`config.mk`:
```
export PLATFORM = ihp-sg13g2
export DESIGN_NAME = grather_less_flat
export DESIGN_NICKNAME = d
export VERILOG_FILES = /design/src/rtl/grather_less_if.sv /design/src/rtl/grather_less.sv /design/src/flat_wrapper.sv
export SDC_FILE = /design/constraint.sdc
export NUM_CORES = 1
export LEC_CHECK = 0
export BUFFER_PORTS_ARGS = -buffer_cell sg13g2_buf_2
export CORE_MARGIN = 20
export CORE_UTILIZATION = 40
export CTS_CLUSTER_SIZE = 8
export DETAILED_ROUTE_END_ITERATION = 10
export MAX_ROUTING_LAYER = Metal4
export PLACE_DENSITY = 0.78
export SLEW_MARGIN = 20
export SYNTH_ARGS = -nofsm -noshare
export SYNTH_HDL_FRONTEND = slang
export SYNTH_SLANG_ARGS = --single-unit
```
`constraint.sdc`:
```
create_clock -name clk_i -period 1.6 [get_ports clk_i]
set_input_delay 0.32 -clock clk_i [delete_from_list [all_inputs] [get_ports clk_i]]
set_output_delay 0.32 -clock clk_i [all_outputs]
set_load 0.01 [all_outputs]
```
`src/rtl/grather_less_if.sv`:
```
// Operand/result bundle for the registered magnitude comparator.
// The master drives operands and mode, while the slave (comparator) returns the registered flags.
interface grather_less_if #(
  parameter int WIDTH = 32
) ();
  logic [WIDTH-1:0] a;
  logic [WIDTH-1:0] b;
  logic             mode;
  logic             in_valid;
  logic             c;
  logic             gt;
  logic             lt;
  logic             eq;
  logic             out_valid;

  modport master (
    output a, b, mode, in_valid,
    input  c, gt, lt, eq, out_valid
  );

  modport slave (
    input  a, b, mode, in_valid,
    output c, gt, lt, eq, out_valid
  );
endinterface

```
`src/rtl/grather_less.sv`:
```
// Registered greater/less/equal comparator with one cycle of latency.
// SIGNED selects an unsigned compare or a two's-complement compare.
module grather_less #(
  parameter int WIDTH  = 32,
  parameter bit SIGNED = 1'b0
) (
  input  logic          clk_i,
  input  logic          reset_ni,
  grather_less_if.slave bus
);

  logic gt_d, lt_d, eq_d, c_d;
  logic gt_q, lt_q, eq_q, c_q, valid_q;

  // lt is derived from gt and eq, so exactly one of the three flags is ever set.
  always_comb begin
    gt_d = 1'b0;
    eq_d = (bus.a == bus.b);
    if (SIGNED) begin
      gt_d = ($signed(bus.a) > $signed(bus.b));
    end else begin
      gt_d = (bus.a > bus.b);
    end
    lt_d = ~gt_d & ~eq_d;
    c_d  = bus.mode ? lt_d : gt_d;
  end

  // Results load only on accepted inputs; idle cycles keep the last result but drop valid.
  always_ff @(posedge clk_i or negedge reset_ni) begin
    if (!reset_ni) begin
      gt_q    <= 1'b0;
      lt_q    <= 1'b0;
      eq_q    <= 1'b0;
      c_q     <= 1'b0;
      valid_q <= 1'b0;
    end else begin
      valid_q <= bus.in_valid;
      if (bus.in_valid) begin
        gt_q <= gt_d;
        lt_q <= lt_d;
        eq_q <= eq_d;
        c_q  <= c_d;
      end
    end
  end

  assign bus.c         = c_q;
  assign bus.gt        = gt_q;
  assign bus.lt        = lt_q;
  assign bus.eq        = eq_q;
  assign bus.out_valid = valid_q;

endmodule

```
`src/flat_wrapper.sv`:
```
// flat-port wrapper written by rule: the top's interface ports become plain ports
module grather_less_flat 
#(
  parameter int WIDTH  = 32,
  parameter bit SIGNED = 1'b0
)
  (clk_i, reset_ni, bus_a, bus_b, bus_mode, bus_in_valid, bus_c, bus_gt, bus_lt, bus_eq, bus_out_valid);
  grather_less_if #(.WIDTH(WIDTH)) bus_i ();
  input  logic clk_i;
  input  logic reset_ni;
  input wire logic [$bits(bus_i.a)-1:0] bus_a;
  input wire logic [$bits(bus_i.b)-1:0] bus_b;
  input wire logic [$bits(bus_i.mode)-1:0] bus_mode;
  input wire logic [$bits(bus_i.in_valid)-1:0] bus_in_valid;
  output wire logic [$bits(bus_i.c)-1:0] bus_c;
  output wire logic [$bits(bus_i.gt)-1:0] bus_gt;
  output wire logic [$bits(bus_i.lt)-1:0] bus_lt;
  output wire logic [$bits(bus_i.eq)-1:0] bus_eq;
  output wire logic [$bits(bus_i.out_valid)-1:0] bus_out_valid;
  assign bus_i.a = bus_a;
  assign bus_i.b = bus_b;
  assign bus_i.mode = bus_mode;
  assign bus_i.in_valid = bus_in_valid;
  assign bus_c = bus_i.c;
  assign bus_gt = bus_i.gt;
  assign bus_lt = bus_i.lt;
  assign bus_eq = bus_i.eq;
  assign bus_out_valid = bus_i.out_valid;
  grather_less #(.WIDTH(WIDTH), .SIGNED(SIGNED)) u_core (.clk_i(clk_i), .reset_ni(reset_ni), .bus(bus_i));
endmodule
```
==> key figures <==
Pwr
  • Max VDD drop: 0.449 mV
  • Pwr/cell area: 178 nW/µm²
  • Overall Power: 0.466 mW
  • Leakage: 122 nW

Clocking
  • Clock Tree Root: buf_2
  • CTS H-tree lvls: 1
  • CTS tree: done
  • Post-CTS setup buffer count: 0
  • Hold buffers post-CTS: 0
  • Worst-path clk slew: 0.04 ns
  • Cts repair resizes: 0
  • Deepest clock path buffer count: 2
  • Clk Latency, worst-skew pair: 0.14 ns
  • Num CTS Buffers: 3
  • Clk sinks: 5

Die
  • IO Pins: 73
  • # rows: 17
  • Core area: 4440 µm²
  • Die Wd: 109 µm
  • Die area: 12,000 µm²
  • Starting utilization of the core area: 43.3%
  • Tapcells: 0
  • Die extent in y: 109 µm

Run
  • Max Cap Viol: 0

STA
  • Final Hold Fails: 0
  • Final total negative setup slack: 0 ns
  • Clock skew: 0 ns
  • Final period utilization: 82.2%
  • Peak Freq: 0.761 GHz
  • Worst slew margin: 93.3%
  • Least-Margin Pin Slew: 0.169 ns
  • RSZ-0062 raised after global routing: no
  • Fin crit period: 1.31 ns
  • Max-fanout violation count: 0
  • Setup WS post-layout: 0.286 ns
  • Max Slew Vio Count: 0
  • Final setup fails: 0

Synthesis
  • Synth warn: 1
  • Cells after Synth: 168
  • Syn Area/Cell: 11.5 µm²
  • Sequential-to-total area share from yosys stat: 12.7%
  • Yosys reg bits: 5
  • Synthesized Nets: 236
  • Cell area after synthesis: 1930 µm²
  • Synth Flop Type: dfrbpq_1
  • Synth cell types: 30

Routing
  • Initial DRC Count: 30
  • DR vias: 1,264
  • DRT Pass-1 Iters: 4
  • Number of remaining DRC errors: 0
  • Antenna-violating nets left: 0
  • Via density: 5.18
  • Routed WL: 4.95 mm
  • Drt wl/cell: 20.3 µm

Finish
  • NumNets Final: 313
  • Antenna diodes: 0
  • Fraction of layout cells with a size suffix above 1: 34.4%
  • Core Util, Final: 58.8%
  • Post-route cell area: 2610 µm²
  • Area Overhead vs Synth: 35.6%

Place
  • Placed Area: 2580 µm²
  • Routability Congestion: 0.693
  • Pre-CTS WS: 0.121 ns
  • Port bufs: 72
  • Detailed Place HPWL: 4.51 mm

Global routing
  • All-Layer GR Usage: 7.71%
  • Initial antenna violation count: 0
  • Busiest layer in global routing: Metal2
  • GRT Metal3 Usage: 8.22%
  • First-pass GRT wire length: 7.62 mm
  • GRT Metal4 Usage: 0%
  • GR Layer Usage Metal2: 14.7%
  • Gr ovfl total: 0
  • Largest net degree at the start of global routing: 6
  • Vias in the first global route: 1,352

Min path
  • Worst Hold Class: reg2reg

Worst setup path
  • Critical Path AT: 1.33 ns
  • Critical Path Source Type: primary input
  • CP max FO: 5
  • Crit Path Class: in2reg
  • Worst EP required: 1.62 ns
  • Setup crit end kind: flop

Status
  • Status: complete, no violations
## area by class of cell
type	instances	area, µm²
clock buffers	3	27.2
repair buffers	72	653
fillers	290	1830
multi-input cells	138	1540
inverters	25	136
clock inverters	1	5.44
flip-flops and latches	5	245
## layout by cell type (no fill, tap or decap), types with 2 or more instances in the layout
cell type,count
xnor2_1,24
xor2_1,4
nor2_1,7
dfrbpq_1,5
a221oi_1,6
or3_1,2
and4_1,3
a22oi_1,4
nor2b_1,9
nand2_1,5
buf_2,75
nor3_1,4
a21oi_1,9
and2_2,3
a21o_1,2
nand2b_1,17
inv_1,26
o21ai_1,15
or2_1,2
mux2_1,2
nand4_1,10
## worst paths after layout
| check | startpoint | end | slack, ns | cells past startpoint |
|---|---|---|---|---|
| worst max-delay path | bus_b[9] | u_core.bus.c$_DFFE_PN0P_ | 0.29 | 9 |
| worst min-delay path | u_core.bus.gt$_DFFE_PN0P_ | u_core.bus.gt$_DFFE_PN0P_ | 0.29 | 2 |
| worst max register to register | u_core.bus.c$_DFFE_PN0P_ | u_core.bus.c$_DFFE_PN0P_ | 1.19 | 2 |
| worst min register to register | u_core.bus.gt$_DFFE_PN0P_ | u_core.bus.gt$_DFFE_PN0P_ | 0.29 | 2 |
| max in group asynchronous | reset_ni | u_core.bus.eq$_DFFE_PN0P_ | 1.19 | 1 |
| min in group asynchronous | reset_ni | u_core.bus.gt$_DFFE_PN0P_ | 0.39 | 1 |
## metal layers
layer / vias to the layer above / routed length, µm
Metal1: 737 / -
Metal2: 521 / 2950
Metal3: 6 / 1950
Metal4: 0 / 50
Metal5: - / 0
## critical path, stage by stage
cell,delay (ns)
buf_2,0.08
xnor2_1,0.10
and4_1,0.19
nand4_1,0.17
nor3_2,0.11
or4_1,0.12
and2_2,0.11
o21ai_1,0.06
a22oi_1,0.07
## power by group
group | total (mW) | internal [mW] | switching, mW
Combinational | 0.213 | 0.115 | 0.0980
Clock | 0.0694 | 0.0386 | 0.0307
Sequential | 0.183 | 0.180 | 0.00317
Total | 0.466 | 0.334 | 0.132
## cell families (layout without fill, tap and decap cells)
kind of cell	count (synthesis)	after routing	share of synthesized area, %
AND/OR/NAND/NOR	72	72	37.8
flip-flops	5	5	12.7
XOR/XNOR	28	28	21.1
buffers and inverters	25	101	7.07
AO/OA/AOI/OAI	36	36	19.4
multiplexers	2	2	1.89
## Yosys cell counts (all sizes together), types with 3 or more instances
library cell,number,area share [%]
dfrbpq,5,13
a22oi,4,2.3
nor2,8,3.2
and2,3,1.7
xnor2,24,18
a221oi,6,4.5
nand2b,17,8.0
a21oi,9,4.2
o21ai,15,7.1
nor2b,10,4.9
or3,3,2.1
xor2,4,3.0
nand2,5,1.9
nor3,5,2.7
inv,25,7.1
and4,4,3.1
nand4,10,5.7
## per-stage QoR
stage | hold slack, ns | cells
floorplan | 0.287 | 168
global placement | 0.278 | 240
detailed placement | 0.278 | 240
CTS | 0.289 | 244
global route | 0.298 | 244
finish | 0.286 | 244
## flip-flops by register name, indices dropped and copies added, names as in the netlist
register and count:
u_core.bus.gt 1, u_core.bus.c 1, u_core.bus.out_valid 1, u_core.bus.lt 1, u_core.bus.eq 1
No activity file was read; power rests on OpenSTA's default activity.
